## src/rtl/cpu_run_ctrl_pkg.sv

```systemverilog
// Shared types and constants for the CPU run controller and its RAM dump sequencer.
package cpu_run_ctrl_pkg;

  localparam int CNT_W     = 16;
  localparam int RST_CNT_W = 4;

  typedef enum logic [2:0] {
    S_IDLE      = 3'd0,
    S_RST_HOLD  = 3'd1,
    S_RUN       = 3'd2,
    S_DUMP_RD   = 3'd3,
    S_DUMP_WAIT = 3'd4,
    S_DONE      = 3'd5
  } state_t;

  typedef enum logic [1:0] {
    ST_NONE    = 2'b00,
    ST_HALT    = 2'b01,
    ST_TIMEOUT = 2'b10,
    ST_ABORT   = 2'b11
  } status_t;

  typedef enum logic [1:0] {
    DP_IDLE = 2'b00,
    DP_RD   = 2'b01,
    DP_WAIT = 2'b10
  } dump_phase_t;

  // Widened increment so the terminal-count compare cannot overflow at 16'hFFFF.
  function automatic logic [CNT_W:0] cnt_inc(input logic [CNT_W-1:0] cnt);
    return {1'b0, cnt} + {{CNT_W{1'b0}}, 1'b1};
  endfunction

endpackage

```

## src/rtl/mem_dump_seq.sv

```systemverilog
// Data-RAM dump sequencer: walks DUMP_LEN words from DUMP_BASE through the debug port
// and presents each one on a registered valid/ready stage.
module mem_dump_seq
  import cpu_run_ctrl_pkg::*;
#(
  parameter int DATA_W    = 10,
  parameter int ADDR_W    = 10,
  parameter int DUMP_BASE = 0,
  parameter int DUMP_LEN  = 16
) (
  input  logic              clk,
  input  logic              rst,
  input  logic              start_dump,
  input  logic              abort,
  output logic              dbg_en,
  output logic [ADDR_W-1:0] dbg_addr,
  input  logic [DATA_W-1:0] dbg_rdata,
  output logic              dump_valid,
  output logic [ADDR_W-1:0] dump_addr,
  output logic [DATA_W-1:0] dump_data,
  input  logic              dump_ready,
  output logic              dump_done
);

  localparam logic [ADDR_W-1:0] BASE_ADDR = ADDR_W'(DUMP_BASE);
  localparam logic [ADDR_W-1:0] LAST_IDX  = ADDR_W'(DUMP_LEN - 1);
  localparam logic [ADDR_W-1:0] ONE_A     = {{(ADDR_W-1){1'b0}}, 1'b1};
  localparam logic [ADDR_W-1:0] ZERO_A    = {ADDR_W{1'b0}};
  localparam logic [DATA_W-1:0] ZERO_D    = {DATA_W{1'b0}};

  dump_phase_t       phase_r;
  logic [ADDR_W-1:0] idx_r;
  logic              last_s;

  // Last-word detect and the accept strobe that ends the dump.
  always_comb begin
    last_s    = (idx_r == LAST_IDX);
    dump_done = 1'b0;
    if (phase_r == DP_WAIT && dump_ready && !abort) begin
      dump_done = last_s;
    end else begin
      dump_done = 1'b0;
    end
  end

  // Read/present sequencing; dbg_addr advances in step with idx and wraps naturally.
  always_ff @(posedge clk) begin
    if (rst) begin
      phase_r    <= DP_IDLE;
      idx_r      <= ZERO_A;
      dbg_en     <= 1'b0;
      dbg_addr   <= BASE_ADDR;
      dump_valid <= 1'b0;
      dump_addr  <= ZERO_A;
      dump_data  <= ZERO_D;
    end else if (abort && phase_r != DP_IDLE) begin
      phase_r    <= DP_IDLE;
      idx_r      <= ZERO_A;
      dbg_en     <= 1'b0;
      dbg_addr   <= BASE_ADDR;
      dump_valid <= 1'b0;
    end else begin
      case (phase_r)
        DP_IDLE: begin
          if (start_dump) begin
            phase_r  <= DP_RD;
            idx_r    <= ZERO_A;
            dbg_en   <= 1'b1;
            dbg_addr <= BASE_ADDR;
          end else begin
            phase_r  <= DP_IDLE;
          end
        end
        DP_RD: begin
          dump_data  <= dbg_rdata;
          dump_addr  <= dbg_addr;
          dump_valid <= 1'b1;
          phase_r    <= DP_WAIT;
        end
        DP_WAIT: begin
          if (dump_ready) begin
            dump_valid <= 1'b0;
            if (last_s) begin
              phase_r  <= DP_IDLE;
              idx_r    <= ZERO_A;
              dbg_en   <= 1'b0;
              dbg_addr <= BASE_ADDR;
            end else begin
              phase_r  <= DP_RD;
              idx_r    <= idx_r + ONE_A;
              dbg_addr <= dbg_addr + ONE_A;
            end
          end else begin
            phase_r <= DP_WAIT;
          end
        end
        default: begin
          phase_r    <= DP_IDLE;
          idx_r      <= ZERO_A;
          dbg_en     <= 1'b0;
          dbg_addr   <= BASE_ADDR;
          dump_valid <= 1'b0;
        end
      endcase
    end
  end

endmodule

```

## src/rtl/cpu_run_ctrl.sv

```systemverilog
// Run controller for the 10-bit pipelined CPU: reset hold, budgeted run, and a
// post-run data-RAM dump over valid/ready.
module cpu_run_ctrl
  import cpu_run_ctrl_pkg::*;
#(
  parameter int DATA_W     = 10,
  parameter int ADDR_W     = 10,
  parameter int RST_CYCLES = 2,
  parameter int MAX_CYCLES = 1000,
  parameter int DUMP_BASE  = 0,
  parameter int DUMP_LEN   = 16
) (
  input  logic              clk,
  input  logic              rst,
  input  logic              start,
  input  logic              abort,
  input  logic              cpu_halted,
  output logic              cpu_rst,
  output logic              cpu_en,
  output logic              busy,
  output logic              done,
  output logic [1:0]        status,
  output logic [CNT_W-1:0]  cycle_count,
  output logic              dbg_en,
  output logic [ADDR_W-1:0] dbg_addr,
  input  logic [DATA_W-1:0] dbg_rdata,
  output logic              dump_valid,
  output logic [ADDR_W-1:0] dump_addr,
  output logic [DATA_W-1:0] dump_data,
  input  logic              dump_ready
);

  localparam logic [RST_CNT_W-1:0] RST_LOAD = RST_CYCLES[RST_CNT_W-1:0];
  localparam logic [CNT_W:0]       MAX_CNT  = MAX_CYCLES[CNT_W:0];

  state_t                 state_r;
  logic [RST_CNT_W-1:0]   rst_cnt_r;
  logic [CNT_W:0]         run_next_s;
  logic                   timeout_s;
  logic                   start_dump_s;
  logic                   dump_done_s;

  // RUN exit decode: abort outranks halt, halt outranks the cycle budget.
  always_comb begin
    run_next_s   = cnt_inc(cycle_count);
    timeout_s    = (run_next_s == MAX_CNT);
    start_dump_s = 1'b0;
    if (state_r == S_RUN && !abort) begin
      start_dump_s = cpu_halted || timeout_s;
    end else begin
      start_dump_s = 1'b0;
    end
  end

  // Main sequencing FSM with registered CPU controls, status and cycle count.
  always_ff @(posedge clk) begin
    if (rst) begin
      state_r     <= S_IDLE;
      rst_cnt_r   <= 4'd0;
      cpu_rst     <= 1'b1;
      cpu_en      <= 1'b0;
      busy        <= 1'b0;
      done        <= 1'b0;
      status      <= ST_NONE;
      cycle_count <= {CNT_W{1'b0}};
    end else begin
      done <= 1'b0;
      case (state_r)
        S_IDLE: begin
          cpu_rst <= 1'b1;
          cpu_en  <= 1'b0;
          if (start) begin
            state_r     <= S_RST_HOLD;
            rst_cnt_r   <= RST_LOAD;
            cycle_count <= {CNT_W{1'b0}};
            status      <= ST_NONE;
            busy        <= 1'b1;
          end else begin
            state_r <= S_IDLE;
            busy    <= 1'b0;
          end
        end
        S_RST_HOLD: begin
          if (abort) begin
            state_r <= S_DONE;
            status  <= ST_ABORT;
            done    <= 1'b1;
            busy    <= 1'b0;
          end else if (rst_cnt_r <= 4'd1) begin
            state_r <= S_RUN;
            cpu_rst <= 1'b0;
            cpu_en  <= 1'b1;
          end else begin
            rst_cnt_r <= rst_cnt_r - 4'd1;
          end
        end
        S_RUN: begin
          // The exit cycle is itself a RUN cycle and is counted.
          cycle_count <= run_next_s[CNT_W-1:0];
          if (abort) begin
            state_r <= S_DONE;
            status  <= ST_ABORT;
            done    <= 1'b1;
            busy    <= 1'b0;
            cpu_en  <= 1'b0;
            cpu_rst <= 1'b1;
          end else if (cpu_halted) begin
            state_r <= S_DUMP_RD;
            status  <= ST_HALT;
            cpu_en  <= 1'b0;
          end else if (timeout_s) begin
            state_r <= S_DUMP_RD;
            status  <= ST_TIMEOUT;
            cpu_en  <= 1'b0;
          end else begin
            state_r <= S_RUN;
          end
        end
        S_DUMP_RD: begin
          if (abort) begin
            state_r <= S_DONE;
            done    <= 1'b1;
            busy    <= 1'b0;
            cpu_rst <= 1'b1;
          end else begin
            state_r <= S_DUMP_WAIT;
          end
        end
        S_DUMP_WAIT: begin
          if (abort || dump_done_s) begin
            state_r <= S_DONE;
            done    <= 1'b1;
            busy    <= 1'b0;
            cpu_rst <= 1'b1;
          end else if (dump_ready) begin
            state_r <= S_DUMP_RD;
          end else begin
            state_r <= S_DUMP_WAIT;
          end
        end
        S_DONE: begin
          state_r <= S_IDLE;
          busy    <= 1'b0;
          cpu_rst <= 1'b1;
          cpu_en  <= 1'b0;
        end
        default: begin
          state_r <= S_IDLE;
          busy    <= 1'b0;
          cpu_rst <= 1'b1;
          cpu_en  <= 1'b0;
        end
      endcase
    end
  end

  mem_dump_seq #(
    .DATA_W    (DATA_W),
    .ADDR_W    (ADDR_W),
    .DUMP_BASE (DUMP_BASE),
    .DUMP_LEN  (DUMP_LEN)
  ) u_dump (
    .clk        (clk),
    .rst        (rst),
    .start_dump (start_dump_s),
    .abort      (abort),
    .dbg_en     (dbg_en),
    .dbg_addr   (dbg_addr),
    .dbg_rdata  (dbg_rdata),
    .dump_valid (dump_valid),
    .dump_addr  (dump_addr),
    .dump_data  (dump_data),
    .dump_ready (dump_ready),
    .dump_done  (dump_done_s)
  );

endmodule

```

## config.mk

```make
export PLATFORM = asap7
export DESIGN_NAME = cpu_run_ctrl
export DESIGN_NICKNAME = d
export VERILOG_FILES = /design/src/rtl/cpu_run_ctrl_pkg.sv /design/src/rtl/mem_dump_seq.sv /design/src/rtl/cpu_run_ctrl.sv
export SDC_FILE = /design/constraint.sdc
export NUM_CORES = 1
export LEC_CHECK = 0
export BUFFER_PORTS_ARGS = -buffer_cell BUFx2_ASAP7_75t_R
export CAP_MARGIN = 15
export CORE_ASPECT_RATIO = 1.25
export CORE_MARGIN = 1.2
export CORE_UTILIZATION = 52
export CORNER = WC
export CTS_CLUSTER_DIAMETER = 20
export DETAILED_ROUTE_END_ITERATION = 16
export PLACE_DENSITY = 0.78
export SETUP_SLACK_MARGIN = 40.0
export SLEW_MARGIN = 20
export SYNTH_ARGS = -nofsm -noshare
export SYNTH_HDL_FRONTEND = slang
export SYNTH_HIERARCHICAL = 1
export SYNTH_MINIMUM_KEEP_SIZE = 0
export SYNTH_SLANG_ARGS = --single-unit
```

## constraint.sdc

```tcl
# times in ps, capacitances in fF
create_clock -name clk -period 780 [get_ports clk]
set_input_delay 39 -clock clk [delete_from_list [all_inputs] [get_ports clk]]
set_output_delay 39 -clock clk [all_outputs]
set_load 2 [all_outputs]
```

Yosys cells after proc, flatten, opt, wreduce, memory -nomap -nowiden
Index checks and enable logic that the tools add are counted.
{"block": "totals", "elab_cells": 131, "out_inout_bits": 54, "ff_bits": 73}
{"block": "op_classes", "order_cmp": 1, "n_bitwise": 4, "n_eq_ne": 21, "reduce_logical": 27, "add_sub_neg": 4, "n_mux": 59}
{"operator": "$pmux W10 S3", "n": 2}
{"operator": "$mux W10", "n": 5}
{"operator": "$pmux W16 S2", "n": 1}
{"operator": "$mux W1", "n": 26}
{"operator": "$add A10 B1 Y10 const B", "n": 2}
{"operator": "$reduce_and A4 Y1", "n": 5}
{"operator": "$add A16 B1 Y17 const B", "n": 1}
{"operator": "$eq A17 B10 Y1 const B", "n": 1}
{"operator": "$mux W16", "n": 1}
{"operator": "$ne A2 B2 Y1 const B", "n": 8}
{"operator": "$mux W3", "n": 5}
{"operator": "$pmux W1 S3", "n": 5}
{"operator": "$pmux W3 S5", "n": 1}
{"operator": "$mux W2", "n": 6}
{"operator": "$mux W4", "n": 3}
{"operator": "$pmux W2 S3", "n": 2}
{"operator": "$eq A10 B4 Y1 const B", "n": 1}
{"operator": "$pmux W4 S2", "n": 1}
{"operator": "$reduce_and A2 Y1", "n": 4}
{"operator": "$eq A3 B2 Y1 const B", "n": 2}
{"operator": "$ne A2 B1 Y1 const B", "n": 3}
{"operator": "$reduce_bool A2 Y1", "n": 3}
{"operator": "$reduce_or A2 Y1", "n": 3}
{"operator": "$le A4 B1 Y1 const B", "n": 1}
{"operator": "17 further kinds", "n": 24}

Longest topological paths before layout
Gate-level depths: netlist (run 1).
{"block": "depth", "depth_word": 7, "mapped_depth": 17, "depth_no_buf": 10}

By module
The synthesis (run 1) kept the hierarchy.
{"mod": "mem_dump_seq", "area_each_um2": 31.930, "seq_area_each_um2": 12.830, "instances": 1, "cells_per_inst": 260}
{"mod": "cpu_run_ctrl", "area_each_um2": 26.783, "seq_area_each_um2": 8.456, "instances": 1, "cells_per_inst": 229}

Worst setup path after synthesis (run 1)
Ideal clock, no wire load.
{"block": "synth_timing", "path_type": "reg-to-reg", "startpoint": "register cycle_count[3]", "endpoint": "register u_dump.dbg_addr[4]", "stages_incl_launch_ff": 18, "arrival_ps": 752.1, "period_less_slack_ps": 779.0, "required_ps": 753.2, "setup_ps": 26.8, "slack_ps": 1.0, "path_cell_list": "DFFHQNx1 -> BUFx6f -> OR5x1 -> BUFx6f -> OR4x2 -> XNOR2x1 -> OA211x2 -> BUFx6f -> OA211x2 -> BUFx2 -> INVx1 -> OR2x2 -> BUFx6f -> AO21x1 -> BUFx6f -> OA21x2 -> OA211x2 -> BUFx6f"}
{"block": "synth_via", "elab_chain_len": 6}
{"item": "start, declared", "line": "cpu_run_ctrl.sv:23", "text": "output logic [CNT_W-1:0] cycle_count,"}
{"item": "start signal, assigned", "line": "cpu_run_ctrl.sv:65", "text": "cycle_count <= {CNT_W{1'b0}};"}
{"item": "start signal, assigned", "line": "cpu_run_ctrl.sv:75", "text": "cycle_count <= {CNT_W{1'b0}};"}
{"item": "start signal, assigned", "line": "cpu_run_ctrl.sv:99", "text": "cycle_count <= run_next_s[CNT_W-1:0];"}
{"item": "$add A16 B1 Y17", "line": "cpu_run_ctrl_pkg.sv:31", "text": "return {1'b0, cnt} + {{CNT_W{1'b0}}, 1'b1};"}
{"item": "$eq A17 B10 Y1", "line": "cpu_run_ctrl.sv:46", "text": "timeout_s = (run_next_s == MAX_CNT);"}
{"item": "$logic_or A1 B1 Y1", "line": "cpu_run_ctrl.sv:49", "text": "start_dump_s = cpu_halted || timeout_s;"}
{"item": "$mux W1", "line": "cpu_run_ctrl.sv:48", "text": "if (state_r == S_RUN && !abort) begin"}
{"item": "net start_dump_s", "line": "cpu_run_ctrl.sv:40", "text": "logic start_dump_s;"}
{"item": "$ne A2 B2 Y1 (no source line)"}
{"item": "$reduce_and A3 Y1 (no source line)"}
{"item": "end signal, assigned", "line": "mem_dump_seq.sv:91", "text": "dbg_addr <= dbg_addr + ONE_A;"}
{"item": "end, declared", "line": "mem_dump_seq.sv:16", "text": "output logic [ADDR_W-1:0] dbg_addr,"}
The timed path passes the listed nets, and every way through them passes these cells.
A chain may end at the register's enable or synchronous reset.

Final worst setup path (run 1)
{"block": "layout_timing", "startpoint": "register cycle_count[1]", "endpoint": "register u_dump.dbg_addr[5]"}
{"block": "layout_via", "elab_chain_len": 6}
{"item": "$add A16 B1 Y17", "line": "cpu_run_ctrl_pkg.sv:31"}
{"item": "$eq A17 B10 Y1", "line": "cpu_run_ctrl.sv:46"}
{"item": "$logic_or A1 B1 Y1", "line": "cpu_run_ctrl.sv:49"}
{"item": "$mux W1", "line": "cpu_run_ctrl.sv:48"}
{"item": "$ne A2 B2 Y1 (no source line)"}
{"item": "$reduce_and A3 Y1 (no source line)"}
Every way passes these cells.

==> results of run 1 <==
## worst max path at each step
stage | endpoint | startpoint | slack, ps
2_1_floorplan | u_dump/dbg_addr[4] | cycle_count[0] | 13
3_3_place_gp | u_dump/dbg_addr[4] | cycle_count[4] | 66
3_5_place_dp | u_dump/dbg_addr[4] | cycle_count[4] | 56
4_1_cts | u_dump/dbg_addr[5] | cycle_count[1] | 52
5_1_grt | u_dump/dbg_addr[5] | cycle_count[1] | 57
6_report | u_dump/dbg_addr[5] | cycle_count[1] | 74
## metrics by stage
step / total power (W) / hold slack (ps) / util, %
floorplan: 0.000135 / 65.6 / -
global placement: 0.000141 / 101 / 56.3
detailed placement: 0.000141 / 103 / 56.3
CTS: 0.000211 / 10.1 / 58.3
global route: 0.000216 / 8.94 / 58.3
finish: 0.000210 / 13.6 / 58.3
## registers in the layout (all words and copies together), names as in the netlist, 2 cells and up
register and count:
u_dump/dump_data 10, u_dump/dbg_addr 10, u_dump/phase_r 2, state_r 3
u_dump/dump_addr 10, u_dump/idx_r 10, cycle_count 16, status 2
rst_cnt_r 4
## final cells by class
type	instances	area, um^2
repair buffers	77	5.61
clock inverters	2	0.146
flip-flops and latches	73	21.3
inverters	70	3.09
fillers	581	45.7
clock buffers	14	2.10
well taps	86	2.51
multi-input cells	287	29.2
## worst reg2reg max path: cells and delay by family (launching register included)
family	cells	stage delay, ps
AND/OR/NAND/NOR	3	217
flip-flops	1	104
XOR/XNOR	1	37
AO/OA/AOI/OAI	5	312
buffers and inverters	1	14
## cells by family after synthesis
kind of cell	Yosys count
AO/OA/AOI/OAI	128
AND/OR/NAND/NOR	150
buffers and inverters	129
XOR/XNOR	9
flip-flops	73
## placed cells by master, fill, tap and decap left out, types with 2 or more instances in the layout
cell	Yosys	routed
AND3x1	20	20
BUFx24	0	2
NAND2x1	29	29
INVx2	1	2
OR2x2	23	23
BUFx4	0	9
AOI21x1	15	15
XNOR2x2	5	5
AOI22x1	2	2
XOR2x2	3	3
BUFx4f	0	2
OR4x2	5	5
OA21x2	20	20
AND4x1	5	5
INVx1	69	68
DFFHQNx1	73	73
AOI211x1	2	2
OA211x2	36	36
NOR3x1	2	2
NOR2x1	15	15
AO21x1	29	28
OR4x1	7	7
AO21x2	1	2
AND2x2	16	16
INVx3	0	2
OR5x1	2	2
OAI21x1	18	18
BUFx2	47	78
AO32x1	4	4
OR3x1	22	22
## Yosys cell counts (all sizes together)
cell type / count / share of area [%]
AND3: 20 / 3.0
OR5: 2 / 0.40
AO32: 4 / 0.79
OR2: 24 / 3.6
XNOR2: 6 / 1.7
AOI22: 2 / 0.50
AOI211: 2 / 0.60
NAND2: 30 / 4.6
XOR2: 3 / 0.82
AOI21: 15 / 3.0
OAI21: 18 / 3.6
BUF: 59 / 8.7
OR3: 22 / 3.3
AO21: 30 / 4.5
AND4: 6 / 1.1
DFFHQN: 73 / 36
AND2: 16 / 2.4
OR4: 12 / 2.2
AO221: 1 / 0.25
AND5: 1 / 0.20
NOR3: 2 / 0.55
OA21: 20 / 3.5
OA211: 36 / 7.2
NOR2: 15 / 2.2
INV: 70 / 5.2
## power by group through the flow
stage                     combinational (W)  sequential, W   clock, W
after floorplan                   0.0000358      0.0000994          0
after global placement            0.0000396       0.000101          0
after detailed placement          0.0000397       0.000101          0
after CTS                         0.0000400      0.0000976  0.0000734
after global routing              0.0000419      0.0000978  0.0000759
final                             0.0000398      0.0000975  0.0000728
## routing by layer
| layer | wire length, um | share of wire [%] | vias to the layer above |
|---|---|---|---|
| M1 | - | - | 1664 |
| M2 | 381 | 36 | 2157 |
| M3 | 536 | 51 | 187 |
| M4 | 87 | 8.3 | 43 |
| M5 | 46 | 4.4 | 0 |
| M6 | 0 | 0 | 0 |
| M7 | 0 | 0 | - |
==> flow_metrics.py, run 1 <==
metrics = {
    "setup_path": {
        "cp_slowest_cell": "DFFHQNx1",
        "path_buf_inv": 1,
        "crit_chain": "OR5x1, OR4x2, XNOR2x1, OA211x2, OA211x2, INVx2, OR2x2, AO21x2, OA21x2, OA211x2",
        "critical_path_depth": 10,
        "r2r_start": "cycle_count[1]",
        "r2r_slack_ps": 74,
        "required_ps": 851,
        "path_class": "reg2reg",
        "r2r_end": "u_dump/dbg_addr[5]",
        "max_stage_delay_ps": 104,
        "cp-end-kind": "register",
        "cpLargestDelayFamily": "compound AO/OA/AOI/OAI gates",
        "reg2reg_depth": 10,
        "cp.arrival_ps": 777,
        "critPathMaxFanout": 9,
        "crit_top_cell": "OA211x2",
        "start_kind": "register",
    },
    "finish": {
        "antenna_cells": 0,
        "drive_gt1_share_pct": 39.8,
        "final_nets": 534,
        "stdcell_area_um2": 64.0,
        "layoutNonFillerInstCount": 609,
        "syn2layout_area_growth_pct": 8.99,
    },
    "detailed_routing": {
        "initialDrtViolationCount": 96,
        "wl_um": 1050,
        "ant_nets": 0,
        "drtPass1Iterations": 4,
        "drcViolationCount": 0,
        "avgRoutedWirePerCell_um": 1.73,
        "vias": 4051,
        "via_per_inst": 6.65,
    },
    "synthesis": {
        "syn_inst": 489,
        "ys_seq_area_share_pct": 36.3,
        "synth_compound_area_share_pct": 23.8,
        "yosys_warnings": 33,
        "ys_seq_elements": 73,
        "synth_comb_area_leader": "compound AO/OA/AOI/OAI gates",
        "synth-simple-area-share_pct": 23.5,
        "synth_xor_area_share_pct": 2.48,
        "synth_cell_types": 34,
        "yosys.area_share.adder_pct": 0,
        "synth_area_per_cell_um2": 0.120,
        "syn_area_um2": 58.7,
        "synth_nets": 505,
    },
    "power_and_ir_drop": {
        "p_sw_w": 0.0000545,
        "p_int_w": 0.000155,
        "p_comb_share_pct": 18.9,
        "p_leak_nw": 897,
        "switching_share_pct": 25.9,
        "clkPwrFrac_pct": 34.7,
        "seqPwrFrac_pct": 46.4,
        "power_density_nw_per_um2": 3280,
        "vdd_drop_max_mv": 1.56,
    },
    "floorplan": {
        "num_rows": 43,
        "start_util_pct": 53.5,
        "coreArea_um2": 110,
        "ios": 70,
        "die_w_um": 11.9,
        "fp.dieH_um": 14.3,
        "die_area_um2": 170,
    },
    "timing": {
        "finalSetupViolCount": 0,
        "rsz0062_at_grt": "false",
        "slew_viol_final": 0,
        "hold_viol_final": 0,
        "setup-tns-final_ps": 0,
        "clock_skew_ps": 6.14,
        "fin_crit_sh_pct": 90.5,
        "tightest_slew_ps": 218,
        "fmax_ghz": 1.42,
        "slew-limit-headroom_pct": 31.9,
        "fin_crit_ps": 706,
        "worst_slack_ps": 73.8,
    },
    "clock_tree": {
        "cts_buffer_depth": 2,
        "post-cts-setup-buffers": 0,
        "cts.htree.levels": 3,
        "postCtsHoldBufs": 0,
        "cts_buffers": 9,
        "cts_resized": 0,
        "clock-sinks": 73,
        "clock_latency_ps": 92,
        "cts-root-buf": "BUFx4",
        "clk_pin_slew_worst_paths_ps": 37,
        "cts_tree": "built",
    },
    "min_path": {
        "hp-start": "dump_ready",
        "hold_depth": 4,
        "min_to": "state_r[2]",
        "hold_class": "in2reg",
    },
    "run_status": {
        "outcome": "finished, final reports clean",
    },
    "global_routing": {
        "use_m4_pct": 2.33,
        "grtUsageTotal_pct": 7.58,
        "busiest_layer": "M2",
        "use_m2_pct": 15.6,
        "grt_max_degree": 26,
        "grt_pass1_vias": 3796,
        "use_m3_pct": 15.4,
        "overflow": 0,
        "grt_pass1_wl_um": 1710,
    },
    "place": {
        "dp_slack_ps": 56.0,
        "dp_cells": 593,
        "dpl-instance-area_um2": 61.7,
        "gp_congestion": 0.558,
        "io_buffers": 69,
        "hpwl_um": 784,
    },
    "run": {
        "maxCapViolCount": 0,
    },
}
Power figures use the tool's default switching activity.
==> inputs of run 2 (changes only) <==
Settings changed: CORE_UTILIZATION 52 to 35, PLACE_DENSITY 0.78 to unset.
==> flow_metrics.py, run 2 (synthesis results as in run 1) <==
metrics = {
    "clock_tree": {
        "clock-sinks": 73,
        "cts-root-buf": "BUFx4",
        "clk_pin_slew_worst_paths_ps": 42,
        "postCtsHoldBufs": 0,
        "cts_buffers": 9,
        "cts_tree": "built",
        "clock_latency_ps": 96,
        "cts.htree.levels": 3,
        "cts_buffer_depth": 2,
    },
    "finish": {
        "final_core_utilization_pct": 39.6,
        "largest_reg_flops": 16,
        "top_register": "cycle_count",
        "fillers": 856,
        "antenna_cells": 0,
        "syn2layout_area_growth_pct": 11.1,
        "multi_input_area_um2": 29.2,
        "final_nets": 538,
        "drive_gt1_share_pct": 40.2,
        "layout_commonest_cell": "BUFx2",
        "layout_common_cells": "BUFx2 (81), DFFHQNx1 (73), INVx1 (68)",
        "register_area_um2": 21.3,
    },
    "setup_path": {
        "cp.arrival_ps": 800,
        "path_class": "reg2reg",
        "r2r_start": "cycle_count[1]",
        "critPathMaxFanout": 9,
        "crit_end": "u_dump/dbg_en",
        "crit_chain": "OR5x2, OR4x2, XNOR2x1, OA211x2, OA211x2, INVx2, OR2x2, AO21x1, BUFx2, OA21x2, OA21x2",
        "cp_slowest_cell": "DFFHQNx1",
        "reg2reg_depth": 11,
        "r2r_end": "u_dump/dbg_en",
        "startpoint": "cycle_count[1]",
        "r2r_slack_ps": 54,
        "required_ps": 855,
        "max_stage_delay_ps": 105,
        "start_kind": "register",
        "cp-end-kind": "register",
    },
    "detailed_routing": {
        "wl_um": 1150,
        "ant_nets": 0,
        "initialDrtViolationCount": 141,
        "m3WireLength_um": 562,
        "drtPass1Iterations": 2,
        "wl_m4_um": 83,
        "wl_m2_um": 463,
        "avgRoutedWirePerCell_um": 1.81,
        "drcViolationCount": 0,
        "via_per_inst": 6.47,
        "vias": 4097,
    },
    "global_routing": {
        "overflow": 0,
        "grt_max_degree": 25,
        "grtUsageTotal_pct": 6.04,
        "grt_pass1_wl_um": 1840,
        "grt_pass1_vias": 3841,
    },
    "floorplan": {
        "start_util_pct": 35.7,
        "die_area_um2": 236,
        "ios": 70,
        "die_w_um": 14.0,
        "coreArea_um2": 165,
        "num_rows": 53,
        "fp.dieH_um": 16.9,
    },
    "place": {
        "hpwl_um": 853,
        "io_buffers": 69,
        "gp_congestion": 0.540,
    },
    "timing": {
        "finalSetupViolCount": 0,
        "clock_skew_ps": 6.84,
        "rsz0062_at_grt": "false",
        "fin_crit_sh_pct": 93.0,
        "slew-limit-headroom_pct": 28.6,
        "slew_viol_final": 0,
        "hold_viol_final": 0,
        "fmax_ghz": 1.38,
        "fin_crit_ps": 726,
        "tightest_slew_ps": 228,
        "setup-tns-final_ps": 0,
    },
    "run": {
        "maxCapViolCount": 0,
    },
    "power_and_ir_drop": {
        "p_total_w": 0.000206,
        "vdd_drop_max_mv": 0.828,
        "power_density_nw_per_um2": 3160,
        "switching_share_pct": 29.8,
        "seqPwrFrac_pct": 47.2,
        "p_leak_nw": 897,
        "p_comb_share_pct": 19.6,
        "p_int_w": 0.000144,
        "p_sw_w": 0.0000614,
        "clkPwrFrac_pct": 33.2,
    },
    "run_status": {
        "outcome": "finished, final reports clean",
    },
    "min_path": {
        "hold_class": "in2reg",
    },
}
[run 2: changes by cell type in the layout (fill, tap and decap cells not counted), sizes merged]
cell and delta:
INV +1, CKINVDC +3
[run 2: worst min-delay path by stage]
stage | from | endpoint | slack (ps) | cells past startpoint
after CTS | dump_ready | state_r[2] | 4 | 4
after global routing | dump_ready | state_r[2] | 2 | 4
final | dump_ready | state_r[2] | 8 | 4
after floorplan | abort | state_r[1] | 66 | 2
after global placement | u_dump/idx_r[3] | u_dump/idx_r[3] | 100 | 2
after detailed placement | u_dump/idx_r[3] | u_dump/idx_r[3] | 99 | 2
[run 2: power by group through the flow]
stage                logic, W  clock network [W]  registers, W
floorplan           0.0000358                  0     0.0000994
global placement    0.0000401                  0      0.000101
detailed placement  0.0000402                  0      0.000101
CTS                 0.0000404          0.0000693     0.0000973
global route        0.0000423          0.0000726     0.0000976
finish              0.0000403          0.0000684     0.0000973
[run 2: layer usage]
layer	global-route usage, %	share of wire (%)	vias up
M2	12.7	40	2213
M5	2.41	3.3	2
M3	12.2	49	171
M1	-	-	1672
M4	2.12	7.2	39
M7	0	0	-
M6	0	0	0
[run 2: timing repair]
item,4_1_cts,5_1_grt
gates resized for setup,0,1
setup buffers,0,4
endpoints found under the setup margin,0,2
hold endpoints to repair,0,0
[run 2: worst max-delay path: cells and delay by family (launching register included)]
family / cells / cell delay [ps]
AO/OA/AOI/OAI: 5 / 255
AND/OR/NAND/NOR: 3 / 237
flip-flops: 1 / 105
buffers and inverters: 2 / 66
XOR/XNOR: 1 / 37
[run 2: layout make-up]
class | instances | area share (%)
Clock buffer | 10 | 2.08
Clock inverter | 6 | 1.97
Inverter | 70 | 4.74
Multi-Input combinational cell | 287 | 44.8
Sequential cell | 73 | 32.6
Tap cell | 106 | 4.74
Timing Repair Buffer | 81 | 9.05
[run 2: per-stage QoR]
step	hold slack [ps]	instances	instance area [um^2]	worst slack [ps]
4_1_cts	3.92	629	65.0	45.6
3_3_place_gp	100	613	62.3	59.9
5_1_grt	2.29	633	65.3	38.1
3_5_place_dp	99.4	613	62.3	52.8
2_1_floorplan	65.6	489	58.8	13.2
6_report	7.75	633	65.3	54.5
